===== src/rtl/counter_btn_accel_if.sv =====
// Board-side bundle for counter_btn_accel: raw active-low buttons in, counter state out.
interface counter_btn_accel_if #(
  parameter int unsigned WIDTH = 8
);
  logic             btn_up_ni;
  logic             btn_down_ni;
  logic             btn_clr_ni;
  logic [WIDTH-1:0] counter_o;
  logic             at_min_o;
  logic             at_max_o;
  logic [1:0]       event_o;

  modport master (
    output btn_up_ni, btn_down_ni, btn_clr_ni,
    input  counter_o, at_min_o, at_max_o, event_o
  );

  modport slave (
    input  btn_up_ni, btn_down_ni, btn_clr_ni,
    output counter_o, at_min_o, at_max_o, event_o
  );
endinterface


===== src/rtl/counter_btn_accel.sv =====
// Push-button up/down/clear counter with per-button sync + debounce, two-speed
// auto-repeat on up/down, and a saturating or wrapping [MIN_VAL,MAX_VAL] range.
module counter_btn_accel #(
  parameter int unsigned WIDTH        = 8,
  parameter int unsigned STEP         = 10,
  parameter int unsigned MIN_VAL      = 0,
  parameter int unsigned MAX_VAL      = 2**WIDTH - 1,
  parameter bit          SATURATE     = 1'b1,
  parameter int unsigned DEBOUNCE     = 1_000_000,
  parameter int unsigned REPEAT_DELAY = 20_000_000,
  parameter int unsigned REPEAT_RATE  = 5_000_000,
  parameter int unsigned FAST_RATE    = 1_000_000,
  parameter int unsigned FAST_AFTER   = 8
) (
  input logic                clk_i,
  input logic                reset_ni,
  counter_btn_accel_if.slave bus_if
);

  localparam int unsigned NBTN    = 3;
  localparam int unsigned NRPT    = 2;
  localparam int unsigned CW      = WIDTH + 1;
  localparam int unsigned DB_W    = (DEBOUNCE > 1) ? $clog2(DEBOUNCE) : 1;
  localparam int unsigned RPT_MX1 = (REPEAT_DELAY > REPEAT_RATE) ? REPEAT_DELAY : REPEAT_RATE;
  localparam int unsigned RPT_MAX = (RPT_MX1 > FAST_RATE) ? RPT_MX1 : FAST_RATE;
  localparam int unsigned RPT_W   = (RPT_MAX > 1) ? $clog2(RPT_MAX) : 1;
  localparam int unsigned REP_W   = $clog2(FAST_AFTER + 1);

  localparam logic [CW-1:0] MIN_X  = CW'(MIN_VAL);
  localparam logic [CW-1:0] MAX_X  = CW'(MAX_VAL);
  localparam logic [CW-1:0] STEP_X = CW'(STEP);
  localparam logic [CW-1:0] SPAN_X = CW'(MAX_VAL - MIN_VAL + 1);

  typedef enum logic [1:0] {
    RPT_IDLE,
    RPT_DELAY,
    RPT_SLOW,
    RPT_FAST
  } rpt_state_e;

  // Index 0 = up, 1 = down, 2 = clear.
  logic [NBTN-1:0] raw_n;
  logic [NBTN-1:0] pressed;
  logic [NRPT-1:0] req_c;

  assign raw_n = {bus_if.btn_clr_ni, bus_if.btn_down_ni, bus_if.btn_up_ni};

  for (genvar i = 0; i < NBTN; i++) begin : g_db
    logic            sync1_q, sync2_q;
    logic            deb_q, deb_d;
    logic [DB_W-1:0] timer_q, timer_d;

    always_ff @(posedge clk_i or negedge reset_ni) begin
      if (!reset_ni) begin
        sync1_q <= 1'b1;
        sync2_q <= 1'b1;
        deb_q   <= 1'b1;
        timer_q <= '0;
      end else begin
        sync1_q <= raw_n[i];
        sync2_q <= sync1_q;
        deb_q   <= deb_d;
        timer_q <= timer_d;
      end
    end

    // Flip only after DEBOUNCE consecutive cycles of disagreement.
    always_comb begin
      deb_d   = deb_q;
      timer_d = '0;
      if (sync2_q != deb_q) begin
        if (timer_q == DB_W'(DEBOUNCE - 1)) begin
          deb_d = sync2_q;
        end else begin
          timer_d = timer_q + DB_W'(1);
        end
      end
    end

    assign pressed[i] = ~deb_q;
  end

  for (genvar i = 0; i < NRPT; i++) begin : g_rpt
    rpt_state_e       state_q, state_d;
    logic [RPT_W-1:0] timer_q, timer_d;
    logic [REP_W-1:0] rep_q, rep_d;
    logic             req;

    always_ff @(posedge clk_i or negedge reset_ni) begin
      if (!reset_ni) begin
        state_q <= RPT_IDLE;
        timer_q <= '0;
        rep_q   <= '0;
      end else begin
        state_q <= state_d;
        timer_q <= timer_d;
        rep_q   <= rep_d;
      end
    end

    // A release drops straight back to idle from any state without a request.
    always_comb begin
      state_d = state_q;
      timer_d = timer_q;
      rep_d   = rep_q;
      req     = 1'b0;
      if (!pressed[i]) begin
        state_d = RPT_IDLE;
        timer_d = '0;
        rep_d   = '0;
      end else begin
        case (state_q)
          RPT_IDLE: begin
            req     = 1'b1;
            state_d = RPT_DELAY;
            timer_d = '0;
            rep_d   = '0;
          end
          RPT_DELAY: begin
            if (timer_q == RPT_W'(REPEAT_DELAY - 1)) begin
              req     = 1'b1;
              timer_d = '0;
              rep_d   = REP_W'(1);
              state_d = (FAST_AFTER <= 1) ? RPT_FAST : RPT_SLOW;
            end else begin
              timer_d = timer_q + RPT_W'(1);
            end
          end
          RPT_SLOW: begin
            if (timer_q == RPT_W'(REPEAT_RATE - 1)) begin
              req     = 1'b1;
              timer_d = '0;
              rep_d   = rep_q + REP_W'(1);
              if (rep_d == REP_W'(FAST_AFTER)) begin
                state_d = RPT_FAST;
              end
            end else begin
              timer_d = timer_q + RPT_W'(1);
            end
          end
          RPT_FAST: begin
            if (timer_q == RPT_W'(FAST_RATE - 1)) begin
              req     = 1'b1;
              timer_d = '0;
            end else begin
              timer_d = timer_q + RPT_W'(1);
            end
          end
          default: begin
            state_d = RPT_IDLE;
          end
        endcase
      end
    end

    assign req_c[i] = req;
  end

  logic             clr_prev_q;
  logic             clr_pulse_c;
  logic [WIDTH-1:0] counter_q, counter_d;
  logic [1:0]       event_q, event_d;
  logic [CW-1:0]    cur_c, up_val_c, dn_val_c;

  assign clr_pulse_c = pressed[2] & ~clr_prev_q;
  assign cur_c       = CW'(counter_q);

  // One extra bit keeps v+STEP and v+SPAN free of overflow.
  always_comb begin
    if (cur_c + STEP_X > MAX_X) begin
      up_val_c = SATURATE ? MAX_X : cur_c + STEP_X - SPAN_X;
    end else begin
      up_val_c = cur_c + STEP_X;
    end
    if (cur_c < MIN_X + STEP_X) begin
      dn_val_c = SATURATE ? MIN_X : cur_c + SPAN_X - STEP_X;
    end else begin
      dn_val_c = cur_c - STEP_X;
    end
  end

  // Clear wins; simultaneous up and down cancel out.
  always_comb begin
    counter_d = counter_q;
    event_d   = 2'b00;
    if (clr_pulse_c) begin
      counter_d = WIDTH'(MIN_VAL);
    end else if (req_c == 2'b01) begin
      counter_d = WIDTH'(up_val_c);
      event_d   = 2'b01;
    end else if (req_c == 2'b10) begin
      counter_d = WIDTH'(dn_val_c);
      event_d   = 2'b10;
    end
  end

  always_ff @(posedge clk_i or negedge reset_ni) begin
    if (!reset_ni) begin
      clr_prev_q <= 1'b0;
      counter_q  <= WIDTH'(MIN_VAL);
      event_q    <= 2'b00;
    end else begin
      clr_prev_q <= pressed[2];
      counter_q  <= counter_d;
      event_q    <= event_d;
    end
  end

  assign bus_if.counter_o = counter_q;
  assign bus_if.event_o   = event_q;
  assign bus_if.at_min_o  = (counter_q == WIDTH'(MIN_VAL));
  assign bus_if.at_max_o  = (counter_q == WIDTH'(MAX_VAL));

endmodule

===== src/flat_wrapper.sv =====
// flat-port wrapper written by rule: the top's interface ports become plain ports
module counter_btn_accel_flat 
#(
  parameter int unsigned WIDTH        = 8,
  parameter int unsigned STEP         = 10,
  parameter int unsigned MIN_VAL      = 0,
  parameter int unsigned MAX_VAL      = 2**WIDTH - 1,
  parameter bit          SATURATE     = 1'b1,
  parameter int unsigned DEBOUNCE     = 1_000_000,
  parameter int unsigned REPEAT_DELAY = 20_000_000,
  parameter int unsigned REPEAT_RATE  = 5_000_000,
  parameter int unsigned FAST_RATE    = 1_000_000,
  parameter int unsigned FAST_AFTER   = 8
)
  (clk_i, reset_ni, bus_if_btn_up_ni, bus_if_btn_down_ni, bus_if_btn_clr_ni, bus_if_counter_o, bus_if_at_min_o, bus_if_at_max_o, bus_if_event_o);
  counter_btn_accel_if #(.WIDTH(WIDTH)) bus_if_i ();
  input logic clk_i;
  input logic reset_ni;
  input wire logic [$bits(bus_if_i.btn_up_ni)-1:0] bus_if_btn_up_ni;
  input wire logic [$bits(bus_if_i.btn_down_ni)-1:0] bus_if_btn_down_ni;
  input wire logic [$bits(bus_if_i.btn_clr_ni)-1:0] bus_if_btn_clr_ni;
  output wire logic [$bits(bus_if_i.counter_o)-1:0] bus_if_counter_o;
  output wire logic [$bits(bus_if_i.at_min_o)-1:0] bus_if_at_min_o;
  output wire logic [$bits(bus_if_i.at_max_o)-1:0] bus_if_at_max_o;
  output wire logic [$bits(bus_if_i.event_o)-1:0] bus_if_event_o;
  assign bus_if_i.btn_up_ni = bus_if_btn_up_ni;
  assign bus_if_i.btn_down_ni = bus_if_btn_down_ni;
  assign bus_if_i.btn_clr_ni = bus_if_btn_clr_ni;
  assign bus_if_counter_o = bus_if_i.counter_o;
  assign bus_if_at_min_o = bus_if_i.at_min_o;
  assign bus_if_at_max_o = bus_if_i.at_max_o;
  assign bus_if_event_o = bus_if_i.event_o;
  counter_btn_accel #(.WIDTH(WIDTH), .STEP(STEP), .MIN_VAL(MIN_VAL), .MAX_VAL(MAX_VAL), .SATURATE(SATURATE), .DEBOUNCE(DEBOUNCE), .REPEAT_DELAY(REPEAT_DELAY), .REPEAT_RATE(REPEAT_RATE), .FAST_RATE(FAST_RATE), .FAST_AFTER(FAST_AFTER)) u_core (.clk_i(clk_i), .reset_ni(reset_ni), .bus_if(bus_if_i));
endmodule

===== config.mk =====
export PLATFORM = asap7
export DESIGN_NAME = counter_btn_accel_flat
export DESIGN_NICKNAME = d
export VERILOG_FILES = /design/src/rtl/counter_btn_accel_if.sv /design/src/rtl/counter_btn_accel.sv /design/src/flat_wrapper.sv
export SDC_FILE = /design/constraint.sdc
export NUM_CORES = 1
export LEC_CHECK = 0
export ABC_AREA = 1
export ABC_CLOCK_PERIOD_IN_PS = 650
export BUFFER_PORTS_ARGS = -buffer_cell BUFx2_ASAP7_75t_R
export CAP_MARGIN = 40
export CELL_PAD_IN_SITES_DETAIL_PLACEMENT = 0
export CELL_PAD_IN_SITES_GLOBAL_PLACEMENT = 1
export CORE_ASPECT_RATIO = 0.6
export CORE_MARGIN = 1
export CORE_UTILIZATION = 55
export CORNER = TC
export DETAILED_ROUTE_END_ITERATION = 7
export PLACE_DENSITY = 0.88
export REMOVE_ABC_BUFFERS = 1
export SETUP_SLACK_MARGIN = 40.0
export SLEW_MARGIN = 40
export SYNTH_ARGS = -nofsm -noshare
export SYNTH_HDL_FRONTEND = slang
export SYNTH_SLANG_ARGS = --single-unit

===== constraint.sdc =====
# times in ps, capacitances in fF
create_clock -name clk_i -period 650 [get_ports clk_i]
set_input_delay 97.5 -clock clk_i [delete_from_list [all_inputs] [get_ports clk_i]]
set_output_delay 97.5 -clock clk_i [all_outputs]
set_load 1 [all_outputs]

==> results.toml, run 1 <==
[status]
outcome = "completed"

[timing]
fin_skew_ps = 6.99
finalCriticalPeriod_ps = 417
setup_viol = 0
hold_viol_final = 0
fin_crit_sh_pct = 64.2
hold_slack_ps = 11.4
fin_setup_tns_ps = 0
slew_violations = 0
max_freq_mhz = 2400
tightest_slew_ps = 168
slew_headroom_pct = 47.7
rsz0062_at_grt = "false"

[drt]
viasPerCell = 6.62
wire_per_inst_um = 1.63
dr.first_iter.drc_count = 200
drtAntennaViolNets = 0
vias = 7702
dr_wl_m3_um = 808
drcViolationCount = 0
totalWireLength_mm = 1.90
wl_m2_um = 914
route.m4.wl_um = 156
drt_first_pass_iters = 3

[logic_synthesis]
postSynthCellCount = 901
netlist.top_cell.by_area = "DFFASRHQNx1"
synth.most_common_cell = "INVx1"
ys_types = 33
synth_top_area_share_pct = 44.9
yosys_warnings = 1
async_flop_share_pct = 100
synthesis.area_sq_um = 120
ys_seq_area_share_pct = 44.9
synth_area_per_cell_sq_um = 0.133
synth_flop_cell = "DFFASRHQNx1"
synthTopCellsByCount = "INVx1 (152), DFFASRHQNx1 (142), NAND2x1 (107)"
synthTopCellsByArea = "DFFASRHQNx1 (45%), NAND2x1 (7.8%), NOR2x1 (7.7%)"
yosys_register_bits = 142

[critical_path]
cp.arrival_ps = 484
end_kind = "flop"
reg2reg_slack_ps = 233
crit_required_ps = 717
cp_max_fo = 23
r2r-end = "u_core.g_rpt[1].timer_q[23]"
start_kind = "flop"
r2r_start = "u_core.g_rpt[1].timer_q[0]"
reg2reg_depth = 11
worstSetupPathType = "flop to flop"

[layout]
finish.utilization_pct = 62.2
drive_gt1_share_pct = 15.2
nets = 1072
area_growth_pct = 11.8
diodes = 0
n_fill_cell = 1211

[worst_hold_path]
hp-class = "input port to flop"
hold_depth = 1
holdPathEnd = "u_core.g_db[1].sync1_q"
hold_start = "bus_if_btn_down_ni"

[global_routing]
grt_start_max_net_pins = 56
grt_usage_pct = 8.69
grtUsagem4_pct = 2.93
top_usage_layer = "M2"
grt_pass1_wl_mm = 3.21
m2_usage_pct = 24.5
grt_use_m3_pct = 14.1
grt_overflow = 0
grt_pass1_vias = 6808

[clock_network]
cts_tree = "done"
clkLatencyLatePin_ps = 88
numClockSinks = 142
clockBufferDepth = 2
cts_max_level = 4
cts_inserted_buffers = 17
post_cts_resized = 0
path_clk_slew_ps = 16
hold_buffers = 0
cts_setup_buffers = 0
cts_root_buf = "BUFx4"

[flow_run]
cap_violations = 0

[placed_design]
numPortBuffers = 16
place_hpwl_mm = 1.40
globalplace.congestion = 0.545

[die]
rows = 42
initial_utilization_pct = 55.6
core_area_sq_um = 216
die_x_um = 21.1
ios = 17
dieArea_sq_um = 283
die_h_um = 13.4

[power_and_ir_drop]
p_leak_nw = 101
powerDensity_mw_per_mm2 = 3060
peakVddDrop_uv = 2020
total_power_mw = 0.410
cell families after synthesis:
logic type	after synthesis	share of synthesized area (%)
and+or+nand+nor	438	34.4
other	1	0.0365
buffers and inverters	169	6.65
AOI/OAI and AO/OA	137	12.1
DFF	142	44.9
xor gates and xnor gates	14	1.87
routing by layer:
metal	vias to the layer above	part of all wire, %
M1	3058	-
M6	0	0
M2	4300	48
M3	322	43
M4	22	8.2
M7	-	0
M5	0	1.1
power breakdown:
| group | total (mW) | switching, mW | internal [mW] |
|---|---|---|---|
| Clock | 0.241 | 0.115 | 0.126 |
| Combinational | 0.0181 | 0.0148 | 0.00326 |
| Sequential | 0.151 | 0.00144 | 0.150 |
metrics by stage:
stage          std cells  setup slack (ps)  area (sq um)
3_5_place_dp        1132               240           129
6_report            1164               233           134
2_1_floorplan       1030               278           125
4_1_cts             1164               238           134
3_3_place_gp        1132               244           129
5_1_grt             1164               213           134
worst max-delay path by stage:
| stage | startpoint | end | slack [ps] | cells after the start |
|---|---|---|---|---|
| 6_report | u_core.g_rpt[1].timer_q[0] | u_core.g_rpt[1].timer_q[23] | 233 | 11 |
| 5_1_grt | u_core.g_rpt[1].timer_q[0] | u_core.g_rpt[1].timer_q[23] | 213 | 11 |
| 4_1_cts | u_core.g_rpt[1].timer_q[18] | u_core.g_rpt[1].timer_q[23] | 238 | 11 |
| 3_5_place_dp | u_core.g_rpt[1].timer_q[18] | u_core.g_rpt[1].timer_q[23] | 240 | 11 |
| 3_3_place_gp | u_core.g_rpt[1].timer_q[18] | u_core.g_rpt[1].timer_q[23] | 244 | 11 |
| 2_1_floorplan | u_core.g_rpt[1].timer_q[18] | u_core.g_rpt[1].timer_q[23] | 278 | 11 |
layout by cell type, fill, tap and decap left out, types with 2 or more instances in the layout:
master and n:
AND4x1 10, AO21x1 44, BUFx4 2, TIEHIx1 142, AOI211x1 2, AND3x1 89, XOR2x2 9, AO22x1 2
NAND2x2 5, INVx4 2, AND2x2 53, OR4x1 3, INVx1 152, INVx5 4, NOR2x2 7, NAND3x1 12
NOR2x1 106, INVx3 5, BUFx10 17, XNOR2x2 5, NAND2x1 107, BUFx2 15, OR3x1 26, NOR3x1 12
OA21x2 23, AND5x1 4, DFFASRHQNx1 142, INVx2 4, INVx6 3, AOI21x1 27, OA211x2 3, AND3x2 2
OAI21x1 35
registers in the layout, summed over array words and instances (netlist names):
name,flops
u_core.g_db.timer_q,60
u_core.bus_if.counter_o,8
u_core.g_db.deb_q,3
u_core.g_rpt.timer_q,50
u_core.bus_if.event_o,2
u_core.g_db.sync1_q,3
u_core.g_db.sync2_q,3
u_core.g_rpt.rep_q,8
u_core.clr_prev_q,1
u_core.g_rpt.state_q,4
area by class of cell:
class,instances,area [sq um],share of cell area (%)
multi-input cells,589,58.1,43.3
flip-flops and latches,142,53.8,40.1
inverters,157,6.95,5.19
tie cells,142,6.21,4.63
clock buffers,18,3.57,2.66
well taps,84,2.45,1.83
clock inverters,14,1.55,1.15
repair buffers,18,1.43,1.07
critical path, cell delays in order, from the launching register on:
cell	delay (ps)
DFFASRHQNx1	73
NOR2x2	24
NAND2x2	25
NOR2x2	22
NAND2x1	20
OAI21x1	17
NAND2x2	23
NOR2x1	17
NOR2x1	76
INVx1	43
AOI21x1	21
OA21x2	24
(Power assumes the default switching activity.)
==> run 2, diff against run 1 <==
- ABC_AREA: 1 -> 0
- ABC_CLOCK_PERIOD_IN_PS: 650 -> 415
- CORE_UTILIZATION: 55 -> 52
- PLACE_DENSITY: 0.88 -> 0.83
- clock period: 650 -> 415 ps (I/O delays scaled with it)
==> run 2 against run 1 <==
Effect of this change:
- clock skew shrank 1.1 ps
- sequential power grew 57%
- first-iteration DRC count shrank 13%
- register-to-register slack lost 220 ps
- synthesized cell count shrank 20%
- highest routed layer unchanged
- die area shrank 4.9%
- total power grew 61%
- sequential share of layout area grew 1.2 points
- clock power grew 60%
- hold slack gained 0.69 ps
==> results.toml, run 2 <==
[power_and_ir_drop]
peakVddDrop_uv = 2540
p_leak_nw = 111
powerDensity_mw_per_mm2 = 5060

[timing]
max_freq_mhz = 2460
slew_headroom_pct = 72.1
fin_skew_ps = 5.85
setup_viol = 0
fin_crit_sh_pct = 98.1
rsz0062_at_grt = "true"
hold_viol_final = 0
tightest_slew_ps = 89.4
finalCriticalPeriod_ps = 407
slew_violations = 0

[critical_path]
r2r-end = "u_core.g_rpt[0].timer_q[24]"
reg2reg_depth = 8
r2r_start = "u_core.g_rpt[0].timer_q[0]"
crit_required_ps = 480
cp.arrival_ps = 472
worstSetupPathType = "flop to flop"
crit_path_start = "u_core.g_rpt[0].timer_q[0]"
start_kind = "flop"
reg2reg_slack_ps = 8
cp_max_fo = 4
crit_end = "u_core.g_rpt[0].timer_q[24]"
end_kind = "flop"

[placed_design]
placed_cells = 993
globalplace.congestion = 0.554
numPortBuffers = 16
place_hpwl_mm = 1.35

[global_routing]
grt_pass1_vias = 6717
top_usage_layer = "M2"
grt_start_max_net_pins = 67
grt_usage_pct = 8.90
grt_overflow = 0
grt_pass1_wl_mm = 3.21
grtUsagem4_pct = 2.68
grt_use_m3_pct = 15.8
m2_usage_pct = 23.8

[clock_network]
path_clk_slew_ps = 15
clockBufferDepth = 2
clkLatencyLatePin_ps = 85
cts_root_buf = "BUFx4"
numClockSinks = 142
cts_max_level = 4
cts_inserted_buffers = 17
cts_tree = "done"

[logic_synthesis]
ys_seq_area_share_pct = 50.3
postSynthCellCount = 721
synth_xor_area_share_pct = 4.49
synth_area_per_cell_sq_um = 0.149
synth_fa_ha_area_share_pct = 0
yosys_warnings = 1
async_flop_share_pct = 100
synth.most_common_cell = "DFFASRHQNx1"
post_synth_and_or_nand_nor_area_fraction_pct = 33.3
synthTopCellsByArea = "DFFASRHQNx1 (50%), AND3x1 (7.7%), NAND2x1 (6.9%)"
synth_top_area_share_pct = 50.3
synth_flop_cell = "DFFASRHQNx1"
yosys_register_bits = 142
ys_types = 32
netlist.top_cell.by_area = "DFFASRHQNx1"
synthTopCellsByCount = "DFFASRHQNx1 (142), AND3x1 (94), NAND2x1 (85)"
synth_compound_area_share_pct = 8.18
synthesis.area_sq_um = 107
synth_comb_area_leader = "simple AND/OR/NAND/NOR gates"

[drt]
viasPerCell = 7.18
wire_per_inst_um = 1.84
dr.first_iter.drc_count = 175
drt_first_pass_iters = 3
vias = 7678
drtAntennaViolNets = 0
drcViolationCount = 0
totalWireLength_mm = 1.97

[layout]
area_growth_pct = 21.7
drive_gt1_share_pct = 29.3
finish.utilization_pct = 65.3
largest_reg_flops = 60
final_cell_mix = "DFFASRHQNx1 (142), TIEHIx1 (142), AND3x1 (94), NAND2x1 (84), BUFx3 (78)"
largestRegisters = "u_core.g_db.timer_q (60), u_core.g_rpt.timer_q (50)"
largest_register = "u_core.g_db.timer_q"
final_cells = 1069
diodes = 0
nets = 981

[die]
die_x_um = 20.5
core_area_sq_um = 199
rows = 40
dieArea_sq_um = 269
ios = 17
initial_utilization_pct = 53.7
die_h_um = 13.1

[flow_run]
cap_violations = 0

[worst_hold_path]
hp-class = "input port to flop"

[status]
outcome = "completed"
==> run 2: cell types whose count changed after synthesis, sizes merged, moves of 9 or more <==
cell	before	now
OAI21	35	19
AOI21	27	2
NAND2	112	85
NOR2	113	14
XOR2	9	20
OR3	26	51
OR4	3	27
AO21	44	20
INV	157	62
OR5	0	15
OA21	23	14
NOR3	13	1
OR2	1	39
==> run 2: cell type report <==
cell class,count,area [sq um]
fill,1024,69.1
clock buffer,25,4.45
sequential,142,53.8
tie,142,6.21
timing repair buffer,112,10.5
clock inverter,7,0.612
multi-input combinational,499,49.7
inverter,62,2.73
tap,80,2.33
==> run 2: cell families (layout without fill, tap and decap cells) <==
logic type / after synthesis / in the layout
simple gates: 390 / 390
flops: 142 / 142
buf+inv: 80 / 206
compound gates: 78 / 79
xor+xnor: 30 / 30
other cells: 1 / 142
==> run 2: layer usage <==
layer | vias up | routed length, um
M1 | 2852 | -
M5 | 0 | 23
M2 | 4309 | 844
M7 | - | 0
M4 | 23 | 206
M6 | 0 | 0
M3 | 494 | 892
==> run 2: how the worst min path moves through the flow <==
stage | cells after the start | slack, ps | to | startpoint
floorplan | 0 | 36 | u_core.g_db[0].deb_q | reset_ni
global placement | 1 | 47 | u_core.g_db[2].sync2_q | u_core.g_db[2].sync1_q
detailed placement | 1 | 47 | u_core.g_db[0].sync2_q | u_core.g_db[0].sync1_q
CTS | 3 | 9 | u_core.g_db[1].sync1_q | bus_if_btn_down_ni
global route | 3 | 6 | u_core.g_db[1].sync1_q | bus_if_btn_down_ni
finish | 3 | 12 | u_core.g_db[1].sync1_q | bus_if_btn_down_ni
==> run 2: per-stage QoR <==
stage	hold WS, ps	instance area (sq um)	power [mW]	setup TNS, ps	setup slack, ps
after global routing	5.88	130	0.680	0	2.44
final	12.1	130	0.659	0	7.87
after floorplan	35.6	112	0.261	-255	-45.1
after global placement	47.3	120	0.275	0	10.9
after detailed placement	46.9	120	0.275	0	4.31
after CTS	8.98	128	0.662	0	10.9
==> run 2: power breakdown <==
group          switching (mW)  internal (mW)
clock                   0.162          0.223
sequential            0.00163          0.236
combinational          0.0250         0.0119
total                   0.188          0.471
==> run 2: what timing repair did <==
item,in CTS,in global routing
pin swaps,38,20
cloned,0,1
endpoints found under the setup margin,23,32
setup buffers,24,10
hold buffers,6,1
hold endpoints to repair,3,16
gates resized for setup,16,4
==> run 2: worst max-delay path: stages (launching register included) <==
cell and delay, ps:
DFFASRHQNx1 61, OR5x1 62, OR5x1 54, OR5x1 54
OR3x1 36, OR3x1 33, OR3x1 34, XOR2x2 36
AND2x4 18
==> run 3, diff against run 2 <==
- BUFFER_PORTS_ARGS: -buffer_cell BUFx2_ASAP7_75t_R -> unset
- DONT_BUFFER_PORTS: unset -> 1
- MAX_ROUTING_LAYER: unset -> M5
- PLACE_DENSITY: 0.83 -> 0.82
==> run 3 against run 2 <==
Effect of this change:
- sequential power barely moved
- design area fell by 1.2%
- non-clock buffer count fell by 18
- critical path depth unchanged
- global-route usage is 2.1 points higher
- wire length fell by 3.7%
- hold slack got worse by 1.8 ps
- critical endpoint unchanged
- highest routed layer unchanged
==> results.toml, run 3 (synthesis results as in run 2) <==
[critical_path]
cp_max_fo = 5
crit_buf_inv = 0
start_kind = "flop"
critical_path.top_delay_family = "simple AND/OR/NAND/NOR gates"
cp.arrival_ps = 478
slowest_stage = "OR5x1"
crit_required_ps = 480
end_kind = "flop"
max_stage_delay_ps = 64
worstSetupPathType = "flop to flop"
path_cells = "OR5x1 > OR5x1 > OR5x1 > OR3x1 > OR3x1 > OR3x1 > XOR2x2 > AND2x4"

[layout]
diodes = 0
largest_reg_flops = 60
final_cell_mix = "DFFASRHQNx1 (142), TIEHIx1 (142), AND3x1 (94), NAND2x1 (84), BUFx3 (77)"
area_growth_pct = 20.3
nets = 962
finish.utilization_pct = 64.6
largestRegisters = "u_core.g_db.timer_q (60), u_core.g_rpt.timer_q (50)"
final_cells = 1049
drive_gt1_share_pct = 27.8
largest_register = "u_core.g_db.timer_q"

[drt]
vias = 7450
totalWireLength_mm = 1.89
drt_first_pass_iters = 4
drtAntennaViolNets = 0
wire_per_inst_um = 1.80
viasPerCell = 7.10
drcViolationCount = 0
dr_wl_m3_um = 858
route.m4.wl_um = 168
dr.first_iter.drc_count = 176
wl_m2_um = 838

[clock_network]
cts_root_buf = "BUFx4"
clkLatencyLatePin_ps = 86
numClockSinks = 142
cts_tree = "done"
cts_inserted_buffers = 17
path_clk_slew_ps = 15
cts_max_level = 4
clockBufferDepth = 2

[status]
outcome = "completed"

[timing]
tightest_slew_ps = 95.8
slew_headroom_pct = 70.1
finalCriticalPeriod_ps = 413
max_freq_mhz = 2420
fin_skew_ps = 6.55
rsz0062_at_grt = "true"
hold_viol_final = 0
setup_slack_ps = 2.12
slew_violations = 0
hold_slack_ps = 10.4
fin_crit_sh_pct = 99.5
setup_viol = 0

[die]
dieArea_sq_um = 269
die_h_um = 13.1
core_area_sq_um = 199
initial_utilization_pct = 53.7
die_x_um = 20.5
rows = 40
ios = 17

[global_routing]
grt_start_max_net_pins = 143
m2_usage_pct = 22.7
grt_pass1_wl_mm = 3.08
grt_pass1_vias = 6564
top_usage_layer = "M2"
grt_usage_pct = 11.0
grt_overflow = 0
grt_use_m3_pct = 14.8
grtUsagem4_pct = 2.70

[placed_design]
numPortBuffers = 0
globalplace.congestion = 0.621
place_hpwl_mm = 1.25
place_ws_ps = 4.39
placed_cells = 973

[power_and_ir_drop]
peakVddDrop_uv = 2180
powerDensity_mw_per_mm2 = 5150
p_leak_nw = 108

[worst_hold_path]
hp-class = "input port to async pin"

[flow_run]
cap_violations = 0
==> run 3: cell count changes in the layout (fill, tap and decap cells not counted), moves of 2 or more <==
cell,delta
BUFx6f,-7
BUFx16f,-2
INVx3,+3
BUFx2,-13
BUFx24,+2
INVx5,-2
==> run 3: layout make-up <==
cell class | count | area [sq um]
fillers | 1005 | 70.6
tie cells | 142 | 6.21
repair buffers | 94 | 8.95
clock buffers | 23 | 4.43
clock inverters | 8 | 0.627
multi-input cells | 498 | 49.7
inverters | 62 | 2.71
well taps | 80 | 2.33
flip-flops and latches | 142 | 53.8
==> run 3: final timing paths <==
| check | from | endpoint | slack (ps) | cells after the start |
|---|---|---|---|---|
| min reg2reg | u_core.g_db[2].sync1_q | u_core.g_db[2].sync2_q | 47 | 1 |
| max | u_core.g_rpt[0].timer_q[0] | u_core.g_rpt[0].timer_q[24] | 2 | 8 |
| min | reset_ni | u_core.g_rpt[0].timer_q[22] | 10 | 3 |
| min in group clk_i | bus_if_btn_down_ni | u_core.g_db[1].sync1_q | 11 | 3 |
| max reg2reg | u_core.g_rpt[0].timer_q[0] | u_core.g_rpt[0].timer_q[24] | 2 | 8 |
| max in group asynchronous | reset_ni | u_core.g_db[2].sync2_q | 317 | 4 |
==> run 3: worst register-to-register path, stage by stage, from the launching register on <==
cell         delay, ps
DFFASRHQNx1         60
OR5x1               64
OR5x1               53
OR5x1               53
OR3x1               40
OR3x1               36
OR3x1               34
XOR2x2              36
AND2x4              18
==> run 3: layer usage <==
metal	vias up	share of wire (%)
M5	0	1.5
M2	4201	44
M4	33	8.9
M1	2811	-
M7	-	0
M6	0	0
M3	405	45
==> run 3: stage by stage <==
step | instance area (sq um) | setup TNS [ps] | power [mW]
4_1_cts | 126 | 0 | 0.662
3_5_place_dp | 119 | 0 | 0.266
6_report | 129 | 0 | 0.663
2_1_floorplan | 112 | -255 | 0.261
3_3_place_gp | 119 | 0 | 0.265
5_1_grt | 129 | -4.84 | 0.681
==> run 3: timing repair <==
item / CTS / global route
setup endpoints to repair: 20 / 19
setup buffers: 16 / 14
hold endpoints to repair: 145 / 32
pin swaps: 35 / 25
hold buffers: 10 / 3
cloned: 0 / 0
==> run 3: power breakdown <==
| group | internal (mW) | switching (mW) |
|---|---|---|
| clock network | 0.226 | 0.161 |
| registers | 0.236 | 0.00164 |
| logic | 0.0128 | 0.0249 |
| total | 0.475 | 0.188 |
